==> src/rtl/tl_xbar_pkg.sv <==
// Shared crossbar definitions: beat field offsets, the burst-length helper and
// the demux FSM state type.
package tl_xbar_pkg;

    localparam int TL_ADDR_LSB    = 36;
    localparam int TL_SIZE_LSB    = 68;
    localparam int TL_HASDATA_BIT = 72;
    localparam int MAX_LOG_SIZE   = 12;
    localparam int BEATS_W        = MAX_LOG_SIZE + 1;

    typedef enum logic {
        IDLE,
        BURST
    } demux_state_e;

    // Beats in a message. The size field is clamped to 4 KiB, and a message
    // smaller than one data beat still occupies one beat.
    function automatic logic [BEATS_W-1:0] beats_of(
        input logic [3:0] size,
        input logic       hasdata,
        input int         beat_bytes
    );
        int lg;
        int s;
        lg = 0;
        for (int i = 0; i <= MAX_LOG_SIZE; i++) begin
            if ((1 << i) == beat_bytes) lg = i;
        end
        s = (int'(size) > MAX_LOG_SIZE) ? MAX_LOG_SIZE : int'(size);
        if (!hasdata || s <= lg) return BEATS_W'(1);
        return BEATS_W'(1) << (s - lg);
    endfunction

endpackage

==> src/rtl/tl_skid_buf.sv <==
// Two-entry skid buffer. in_ready_o depends only on the occupancy register, so
// the ready path seen upstream is cut from the downstream ready inputs.
module tl_skid_buf #(
    parameter int DATA_W = 100
) (
    input  logic              clk,
    input  logic              rst,
    input  logic              in_valid_i,
    output logic              in_ready_o,
    input  logic [DATA_W-1:0] in_data_i,
    output logic              out_valid_o,
    input  logic              out_ready_i,
    output logic [DATA_W-1:0] out_data_o
);

    logic [DATA_W-1:0] mem0_q;
    logic [DATA_W-1:0] mem1_q;
    logic              wr_q;
    logic              rd_q;
    logic [1:0]        cnt_q;
    logic [1:0]        cnt_d;
    logic              push;
    logic              pop;

    assign in_ready_o  = (cnt_q != 2'd2);
    assign out_valid_o = (cnt_q != 2'd0);
    assign out_data_o  = rd_q ? mem1_q : mem0_q;
    assign push        = in_valid_i && in_ready_o;
    assign pop         = out_valid_o && out_ready_i;

    always_comb begin
        cnt_d = cnt_q;
        case ({push, pop})
            2'b10:   cnt_d = cnt_q + 2'd1;
            2'b01:   cnt_d = cnt_q - 2'd1;
            default: cnt_d = cnt_q;
        endcase
    end

    always_ff @(posedge clk or posedge rst) begin
        if (rst) begin
            mem0_q <= '0;
            mem1_q <= '0;
            wr_q   <= 1'b0;
            rd_q   <= 1'b0;
            cnt_q  <= 2'd0;
        end else begin
            if (push) begin
                if (wr_q) mem1_q <= in_data_i;
                else      mem0_q <= in_data_i;
                wr_q <= ~wr_q;
            end
            if (pop) rd_q <= ~rd_q;
            cnt_q <= cnt_d;
        end
    end

endmodule

==> src/rtl/tl_xbar_demux.sv <==
// Routes the arbitrated TileLink beat stream to one of N_SINK slave ports,
// holding the route for multi-beat messages. Macro TL_DEMUX_DECERR_EN turns
// out-of-range sink indices into silently dropped messages with error status.
module tl_xbar_demux
    import tl_xbar_pkg::*;
#(
    parameter int N_SINK      = 4,
    parameter int DATA_W      = 100,
    parameter int ADDR_LSB    = TL_ADDR_LSB,
    parameter int SEL_LSB     = 12,
    parameter int SIZE_LSB    = TL_SIZE_LSB,
    parameter int HASDATA_BIT = TL_HASDATA_BIT,
    parameter int BEAT_BYTES  = 8
) (
    input  logic              clk,
    input  logic              rst,
    input  logic              valid_i,
    output logic              ready_o,
    input  logic [DATA_W-1:0] data_i,
    output logic [N_SINK-1:0] valid_o,
    input  logic [N_SINK-1:0] ready_i,
    output logic [DATA_W-1:0] data_o,
    output logic              busy_o
`ifdef TL_DEMUX_DECERR_EN
    ,
    output logic              decerr_o,
    output logic [7:0]        decerr_cnt_o
`endif
);

    localparam int SEL_W = $clog2(N_SINK);

    logic               head_valid;
    logic               head_ready;
    logic [DATA_W-1:0]  head_data;
    logic [SEL_W-1:0]   sel_raw;
    logic [SEL_W-1:0]   dec_sel;
    logic [SEL_W-1:0]   route_sel;
    logic [SEL_W-1:0]   sel_q;
    logic [3:0]         hdr_size;
    logic               hdr_hasdata;
    logic [BEATS_W-1:0] hdr_beats;
    logic [BEATS_W-1:0] rem_q;
    logic               drop;
    logic               pop;
    logic               busy_q;
    demux_state_e       state_q;

    tl_skid_buf #(
        .DATA_W(DATA_W)
    ) u_skid (
        .clk        (clk),
        .rst        (rst),
        .in_valid_i (valid_i),
        .in_ready_o (ready_o),
        .in_data_i  (data_i),
        .out_valid_o(head_valid),
        .out_ready_i(head_ready),
        .out_data_o (head_data)
    );

    // Header fields are only meaningful in IDLE; BURST ignores them.
    assign sel_raw     = head_data[ADDR_LSB + SEL_LSB +: SEL_W];
    assign hdr_size    = head_data[SIZE_LSB +: 4];
    assign hdr_hasdata = head_data[HASDATA_BIT];
    assign hdr_beats   = beats_of(hdr_size, hdr_hasdata, BEAT_BYTES);
    assign dec_sel     = (int'(sel_raw) >= N_SINK) ? SEL_W'(N_SINK - 1) : sel_raw;

`ifdef TL_DEMUX_DECERR_EN
    logic       dec_err;
    logic       drop_q;
    logic       decerr_q;
    logic [7:0] decerr_cnt_q;

    assign dec_err = (int'(sel_raw) >= N_SINK);
    assign drop    = (state_q == IDLE) ? dec_err : drop_q;
`else
    assign drop    = 1'b0;
`endif

    assign route_sel  = (state_q == IDLE) ? dec_sel : sel_q;
    assign head_ready = drop || ready_i[route_sel];
    assign pop        = head_valid && head_ready;
    assign data_o     = head_data;
    assign busy_o     = busy_q;

    always_comb begin
        valid_o = '0;
        if (head_valid && !drop) valid_o[route_sel] = 1'b1;
    end

    always_ff @(posedge clk or posedge rst) begin
        if (rst) begin
            state_q <= IDLE;
            busy_q  <= 1'b0;
            sel_q   <= '0;
            rem_q   <= '0;
`ifdef TL_DEMUX_DECERR_EN
            drop_q  <= 1'b0;
`endif
        end else if (pop) begin
            if (state_q == IDLE) begin
                if (hdr_beats != BEATS_W'(1)) begin
                    state_q <= BURST;
                    busy_q  <= 1'b1;
                    sel_q   <= dec_sel;
                    rem_q   <= hdr_beats - BEATS_W'(1);
`ifdef TL_DEMUX_DECERR_EN
                    drop_q  <= dec_err;
`endif
                end
            end else begin
                rem_q <= rem_q - BEATS_W'(1);
                if (rem_q == BEATS_W'(1)) begin
                    state_q <= IDLE;
                    busy_q  <= 1'b0;
`ifdef TL_DEMUX_DECERR_EN
                    drop_q  <= 1'b0;
`endif
                end
            end
        end
    end

`ifdef TL_DEMUX_DECERR_EN
    // A dropped message is counted once, when its header leaves the buffer.
    always_ff @(posedge clk or posedge rst) begin
        if (rst) begin
            decerr_q     <= 1'b0;
            decerr_cnt_q <= 8'd0;
        end else if (pop && (state_q == IDLE) && dec_err) begin
            decerr_q <= 1'b1;
            if (decerr_cnt_q != 8'hFF) decerr_cnt_q <= decerr_cnt_q + 8'd1;
        end
    end

    assign decerr_o     = decerr_q;
    assign decerr_cnt_o = decerr_cnt_q;
`endif

endmodule

==> config.mk <==
export PLATFORM = asap7
export DESIGN_NAME = tl_xbar_demux
export DESIGN_NICKNAME = d
export VERILOG_FILES = /design/src/rtl/tl_xbar_pkg.sv /design/src/rtl/tl_skid_buf.sv /design/src/rtl/tl_xbar_demux.sv
export SDC_FILE = /design/constraint.sdc
export NUM_CORES = 1
export LEC_CHECK = 0
export BUFFER_PORTS_ARGS = -buffer_cell BUFx2_ASAP7_75t_R
export CAP_MARGIN = 40
export CORE_MARGIN = 2
export CORE_UTILIZATION = 25
export CORNER = TC
export DETAILED_ROUTE_END_ITERATION = 10
export GPL_TIMING_DRIVEN = 0
export PLACE_DENSITY = 0.45
export SYNTH_ARGS = -nofsm -noshare
export SYNTH_HDL_FRONTEND = slang
export SYNTH_SLANG_ARGS = --single-unit
==> constraint.sdc <==
# times in ps, capacitances in fF
create_clock -name clk -period 798 [get_ports clk]
set_input_delay 239.4 -clock clk [delete_from_list [all_inputs] [get_ports clk]]
set_output_delay 239.4 -clock clk [all_outputs]
set_load 1 [all_outputs]
==> results of run 1 <==
## cell type report
class | instances | area, um^2 | share of cell area, %
plain buffers | 75 | 5.76 | 2.85
multi-input cells | 725 | 71.7 | 35.5
flip-flops and latches | 221 | 83.8 | 41.4
well taps | 233 | 6.79 | 3.36
repair buffers | 214 | 16.3 | 8.08
tie cells | 221 | 9.67 | 4.78
clock inverters | 4 | 0.394 | 0.195
inverters | 31 | 1.49 | 0.735
clock buffers | 24 | 6.25 | 3.09
## logic make-up (layout without fill, tap and decap cells)
logic type                Yosys count  in the layout  share of synthesized area (%)
DFF                               221            221                           51.5
buffers and inverters             106            348                           4.39
other                               1            221                         0.0269
and+or+nand+nor                   355            355                           19.2
AOI/OAI and AO/OA                 365            365                           24.4
xor gates and xnor gates            5              5                          0.493
## sequential cells by signal, summed over array words and instances, names as in the netlist
register	flops
u_skid.mem0_q	100
sel_q	2
state_q	1
u_skid.rd_q	1
u_skid.mem1_q	100
u_skid.cnt_q	2
u_skid.wr_q	1
busy_o	1
rem_q	13
## report_power, final
group          total [mW]  switching [mW]  internal, mW  leakage [nW]
Sequential          0.672           0.115         0.557          41.7
Clock               0.296           0.130         0.166          10.1
Combinational       0.895           0.441         0.455          89.7
## final timing paths
kind / from / end / slack (ps) / cells past startpoint
min in group asynchronous: rst / u_skid.mem1_q[25] / 170 / 2
min reg2reg: busy_o / busy_o / 58 / 1
max in group asynchronous: rst / u_skid.mem1_q[91] / 490 / 3
max reg2reg: u_skid.cnt_q[1] / u_skid.mem1_q[19] / 441 / 8
min: busy_o / busy_o / 58 / 1
max: u_skid.rd_q / data_o[76] / 195 / 7
## layout by cell type (no fill, tap or decap), types with 2 or more instances in the layout
cell type | Yosys | final
BUFx6f | 3 | 3
BUFx3 | 2 | 2
INVx8 | 0 | 2
NOR2x1 | 6 | 6
BUFx8 | 0 | 5
BUFx24 | 0 | 2
BUFx10 | 0 | 4
NAND2x1 | 208 | 208
AND3x1 | 11 | 11
BUFx16f | 0 | 14
INVx4 | 0 | 2
AO21x1 | 20 | 20
OAI21x1 | 5 | 5
XNOR2x2 | 5 | 5
AOI21x1 | 101 | 101
AOI211x1 | 3 | 3
TIEHIx1 | 1 | 221
AO32x1 | 3 | 3
NAND2x2 | 2 | 2
AND4x1 | 6 | 6
OA211x2 | 12 | 12
INVx2 | 2 | 2
INVx1 | 29 | 28
AND2x2 | 115 | 115
BUFx2 | 69 | 282
OR2x2 | 4 | 4
AO221x1 | 5 | 5
AND5x1 | 2 | 2
OA21x2 | 211 | 211
AO211x2 | 3 | 3
DFFASRHQNx1 | 221 | 221
## synthesized netlist by cell type (all sizes together)
master	count
AND2	115
AND3	11
AND4	6
AND5	2
AO21	20
AO211	3
AO22	1
AO221	5
AO32	3
AO33	1
AOI21	101
AOI211	3
BUF	75
DFFASRHQN	221
INV	31
NAND2	210
NOR2	6
OA21	211
OA211	12
OAI21	5
OR2	4
OR3	1
TIEHI	1
XNOR2	5
## layer usage
metal  share of wire (%)  global-route usage [%]
M6                     0                       0
M4                    10                    3.01
M5                   5.0                    1.86
M3                    45                    12.1
M2                    40                    14.8
M7                     0                       0
## worst max-delay path: stages, from the launching register on
cell         delay (ps)
DFFASRHQNx1          60
BUFx6f               28
BUFx3                31
BUFx2                40
BUFx2                42
AND2x2               32
AOI21x1              15
BUFx2                24
==> impl_metrics.py, run 1 <==
metrics = {
    "clock_network": {
        "clock-sinks": 221,
        "clockBufferDepth": 3,
        "cts_tree": "done",
        "post_cts_resized": 0,
        "cts_root_buf": "BUFx8",
        "htree_levels": 1,
        "cts_setup_buffers": 0,
        "clk_pin_slew_ps": 15,
        "cts_buffers": 16,
        "cts_hold_buf": 0,
        "clk_latency_ps": 85,
    },
    "synthesis": {
        "yosysSeqAreaShare_pct": 51.5,
        "synthCells": 1053,
        "synth.distinct_cells": 29,
        "synth_area_leaders": "DFFASRHQNx1, OA21x2, NAND2x1",
        "yosysTopAreaCell": "DFFASRHQNx1",
        "synth_area_um2": 163,
        "synth_area_per_cell_um2": 0.155,
        "yosysTopAreaCellShare_pct": 51.5,
        "synth_warnings": 1,
        "synth_seq_cells": 221,
    },
    "detailed_routing": {
        "wl_m2_mm": 1.93,
        "viasPerCell": 6.60,
        "num_vias": 11500,
        "wl_m3_mm": 2.14,
        "wire_per_inst_um": 2.74,
        "wl_m4_um": 481,
        "drtIter0Drc": 199,
        "antenna_left": 0,
        "drc_errors": 0,
        "firstDrtPassIters": 4,
        "wirelength_mm": 4.79,
    },
    "die": {
        "dieHeight_um": 29.5,
        "fp-row-count": 93,
        "initial_core_util_pct": 25.5,
        "die_width_um": 29.5,
        "ios": 213,
        "core_um2": 639,
        "die_area_um2": 871,
    },
    "worst_setup_path": {
        "crit_fanout": 10,
        "worstSetupStartpointType": "flop",
        "critPathRequiredTime_ps": 559,
        "crit_arrival_ps": 363,
        "path_class": "flop to primary output",
        "critPathCaptureType": "primary output",
    },
    "run_status": {
        "status": "complete, no violations",
    },
    "placed_design": {
        "dp.final_hpwl_mm": 3.45,
        "place_inst": 1720,
        "port_buffers": 212,
        "place_ws_ps": 278,
        "routabilityCongestion": 0.537,
        "place_area_um2": 196,
    },
    "grt": {
        "grt_first_pass_wirelength_mm": 6.95,
        "grt_overflow": 0,
        "grt_max_degree": 90,
        "first_global_vias": 10800,
        "track_usage_pct": 6.47,
    },
    "sta": {
        "final.min_clock_period_ps": 603,
        "setup_viol": 0,
        "slew_headroom_pct": 27.8,
        "clock_skew_ps": 6.72,
        "rsz0062_at_grt": "no",
        "hold_viol": 0,
        "tightest_slew_ps": 231,
        "setup_ws_ps": 195,
        "fmax_mhz": 1660,
        "timing.setup.tns_ps": 0,
        "fin_crit_sh_pct": 75.5,
        "holdWs_ps": 58.0,
        "finalMaxSlewViolations": 0,
    },
    "cells_and_area": {
        "drive_gt1_share_pct": 44.4,
        "syn_to_final_growth_pct": 24.3,
        "final_nets": 1612,
        "design_area_um2": 202,
        "diodes": 0,
        "fin_cells": 1748,
        "fin_util_pct": 31.7,
        "nFillCells": 3063,
    },
    "power": {
        "p_leak_nw": 141,
        "powerDensity_mw_per_mm2": 9210,
        "peakVddDrop_v": 0.00181,
        "power_mw": 1.86,
    },
    "worst_hold_path": {
        "hp-class": "flop to flop",
    },
    "job": {
        "cap_viol_max_count": 0,
    },
}
Power figures use the tool's default switching activity.
==> run 2: changes to the inputs <==
--- a/config.mk
+++ b/config.mk
@@ -5,6 +5,7 @@
 export SDC_FILE = /design/constraint.sdc
 export NUM_CORES = 1
 export LEC_CHECK = 0
+export ABC_AREA = 1
 export BUFFER_PORTS_ARGS = -buffer_cell BUFx2_ASAP7_75t_R
 export CAP_MARGIN = 40
 export CORE_MARGIN = 2
@@ -12,7 +13,7 @@
 export CORNER = TC
 export DETAILED_ROUTE_END_ITERATION = 10
 export GPL_TIMING_DRIVEN = 0
-export PLACE_DENSITY = 0.45
+export PLACE_DENSITY = 0.44
 export SYNTH_ARGS = -nofsm -noshare
 export SYNTH_HDL_FRONTEND = slang
 export SYNTH_SLANG_ARGS = --single-unit
==> constraint.sdc (replaced) <==
# times in ps, capacitances in fF
create_clock -name clk -period 630 [get_ports clk]
set_input_delay 189 -clock clk [delete_from_list [all_inputs] [get_ports clk]]
set_output_delay 189 -clock clk [all_outputs]
set_load 1 [all_outputs]
==> run 2 against run 1 <==
Effect of this change: non-clock buffer count down 4; clock power up 24%; critical path type unchanged; sequential share of layout area up 0.29 points; combinational power up 52%; sequential cell count unchanged.
==> impl_metrics.py, run 2 <==
metrics = {
    "placed_design": {
        "place_ws_ps": 161,
        "place_inst": 1735,
        "port_buffers": 212,
        "routabilityCongestion": 0.535,
        "dp.final_hpwl_mm": 3.31,
    },
    "sta": {
        "final.min_clock_period_ps": 553,
        "fmax_mhz": 1810,
        "hold_viol": 0,
        "clock_skew_ps": 7.22,
        "setup_ws_ps": 77.5,
        "fin_crit_sh_pct": 87.7,
        "finalMaxSlewViolations": 0,
        "slew_headroom_pct": 40.6,
        "tightest_slew_ps": 190,
        "setup_viol": 0,
        "rsz0062_at_grt": "no",
    },
    "die": {
        "dieHeight_um": 29.4,
        "die_area_um2": 865,
        "ios": 213,
        "die_width_um": 29.4,
        "initial_core_util_pct": 25.4,
        "core_um2": 636,
        "fp-row-count": 93,
    },
    "cells_and_area": {
        "final_common_cell": "BUFx2",
        "fin_cells": 1763,
        "nFillCells": 3087,
        "final_cell_mix": "BUFx2, DFFASRHQNx1, TIEHIx1",
        "syn_to_final_growth_pct": 24.4,
        "final_nets": 1627,
        "reg_top3": "u_skid.mem0_q x100, u_skid.mem1_q x100, rem_q x13",
        "diodes": 0,
        "drive_gt1_share_pct": 29.6,
    },
    "synthesis": {
        "yosysTopAreaCell": "DFFASRHQNx1",
        "synthTopCellsByCount": "DFFASRHQNx1, AO21x1, NOR2x1",
        "synth.distinct_cells": 29,
        "synth_warnings": 1,
        "synth_most_common_cell": "DFFASRHQNx1",
        "yosysTopAreaCellShare_pct": 51.9,
        "synth_area_leaders": "DFFASRHQNx1, AO21x1, NOR2x1",
        "synth_area_per_cell_um2": 0.151,
        "synth_seq_cells": 221,
        "yosysSeqAreaShare_pct": 51.9,
        "synth_adder_area_share_pct": 0,
        "synth_ff_type": "DFFASRHQNx1",
        "async_flop_share_pct": 100,
        "synthCells": 1068,
        "synth_simple_gate_area_share_pct": 19.9,
        "synth_area_um2": 161,
        "synth_compound_area_share_pct": 22.5,
        "synth-xor-area-share_pct": 0.894,
        "synth_comb_area_leader": "compound AO/OA/AOI/OAI gates",
    },
    "clock_network": {
        "cts_tree": "done",
        "cts_buffers": 16,
        "clk_latency_ps": 85,
        "cts_root_buf": "BUFx8",
        "clk_pin_slew_ps": 15,
        "htree_levels": 1,
        "clock-sinks": 221,
        "cts_hold_buf": 0,
        "cts_setup_buffers": 0,
        "post_cts_resized": 0,
        "clockBufferDepth": 3,
    },
    "power": {
        "power.switching_mw": 1.03,
        "switching_share_pct": 39.8,
        "p_int_mw": 1.56,
        "p_leak_nw": 126,
        "power_mw": 2.59,
        "powerDensity_mw_per_mm2": 12900,
        "seq_power_share_pct": 33.3,
        "comb_power_share_pct": 52.5,
        "peakVddDrop_v": 0.00229,
        "p_clk_share_pct": 14.1,
    },
    "job": {
        "cap_viol_max_count": 0,
    },
    "detailed_routing": {
        "firstDrtPassIters": 3,
        "num_vias": 11400,
        "drc_errors": 0,
        "wirelength_mm": 4.66,
        "wire_per_inst_um": 2.64,
        "drtIter0Drc": 203,
        "viasPerCell": 6.46,
        "antenna_left": 0,
    },
    "worst_hold_path": {
        "hp-class": "flop to flop",
        "hold_start": "busy_o",
        "whs_path_depth": 1,
    },
    "grt": {
        "grt_max_degree": 82,
        "track_usage_pct": 6.33,
        "grt_first_pass_wirelength_mm": 6.82,
        "grt_overflow": 0,
        "first_global_vias": 10700,
    },
    "worst_setup_path": {
        "critPathRequiredTime_ps": 441,
        "reg2reg_to": "rem_q[8]",
        "path_class": "flop to primary output",
        "critPathCaptureType": "primary output",
        "worst_r2r_path_depth": 11,
        "crit_arrival_ps": 364,
        "startpoint": "u_skid.rd_q",
        "crit_end": "data_o[96]",
        "crit_fanout": 10,
        "rr_startpoint": "u_skid.rd_q",
        "worstSetupStartpointType": "flop",
        "reg2reg_slack_ps": 283,
    },
    "run_status": {
        "status": "complete, no violations",
    },
}
run 2: cell count changes in the layout (fill, tap and decap cells not counted), moves of 12 or more:
cell	change
AO21x1	+200
NOR2x1	+209
NAND2x1	-193
BUFx2	-12
OA21x2	-201
OAI21x1	+23
run 2: cells by family after synthesis:
group,Yosys count
simple gates,362
compound gates,368
other cells,1
xor+xnor,9
buf+inv,107
flops,221
run 2: power by group through the flow:
stage / Combinational [mW] / Sequential [mW] / Clock, mW
after floorplan: 1.03 / 0.859 / 0
after global placement: 1.38 / 0.875 / 0
after detailed placement: 1.39 / 0.874 / 0
after CTS: 1.39 / 0.866 / 0.376
after global routing: 1.46 / 0.877 / 0.388
final: 1.36 / 0.864 / 0.366
run 2: metal layers:
metal	vias up	wire length, um	track usage, %
M2	6574	1920	14.6
M6	0	0	0
M3	477	2090	12.0
M4	154	386	2.63
M7	-	0	0
M5	0	263	1.96
M1	4179	-	-
run 2: through the flow:
stage          TNS, ps  hold WS (ps)  utilization, %  instance area, um^2
2_1_floorplan        0          54.6               -                  171
3_3_place_gp      -261          57.2            30.4                  193
3_5_place_dp         0          57.6            30.6                  194
4_1_cts              0          57.9            31.6                  201
5_1_grt              0          59.8            31.6                  201
6_report             0          57.3            31.6                  201
run 2: area by class of cell:
class / count / area, um^2 / share of cell area [%]
Sequential cell: 221 / 83.8 / 41.7
Multi-Input combinational cell: 739 / 69.9 / 34.8
Timing Repair Buffer: 214 / 16.3 / 8.13
Tie cell: 221 / 9.67 / 4.81
Tap cell: 233 / 6.79 / 3.38
Clock buffer: 23 / 5.95 / 2.96
Buffer: 71 / 5.92 / 2.95
Inverter: 36 / 1.87 / 0.929
Clock inverter: 5 / 0.539 / 0.269
run 2: worst min-delay path by stage:
stage	to
2_1_floorplan	rem_q[7]
4_1_cts	busy_o
3_5_place_dp	rem_q[7]
5_1_grt	rem_q[7]
3_3_place_gp	busy_o
6_report	busy_o
run 2: critical path, cell delays in order (launching register included):
cell and delay [ps]:
DFFASRHQNx1 67, BUFx12f 28, BUFx12f 22, BUFx2 38
BUFx2 44, AND2x2 31, AOI21x1 14, BUFx2 23
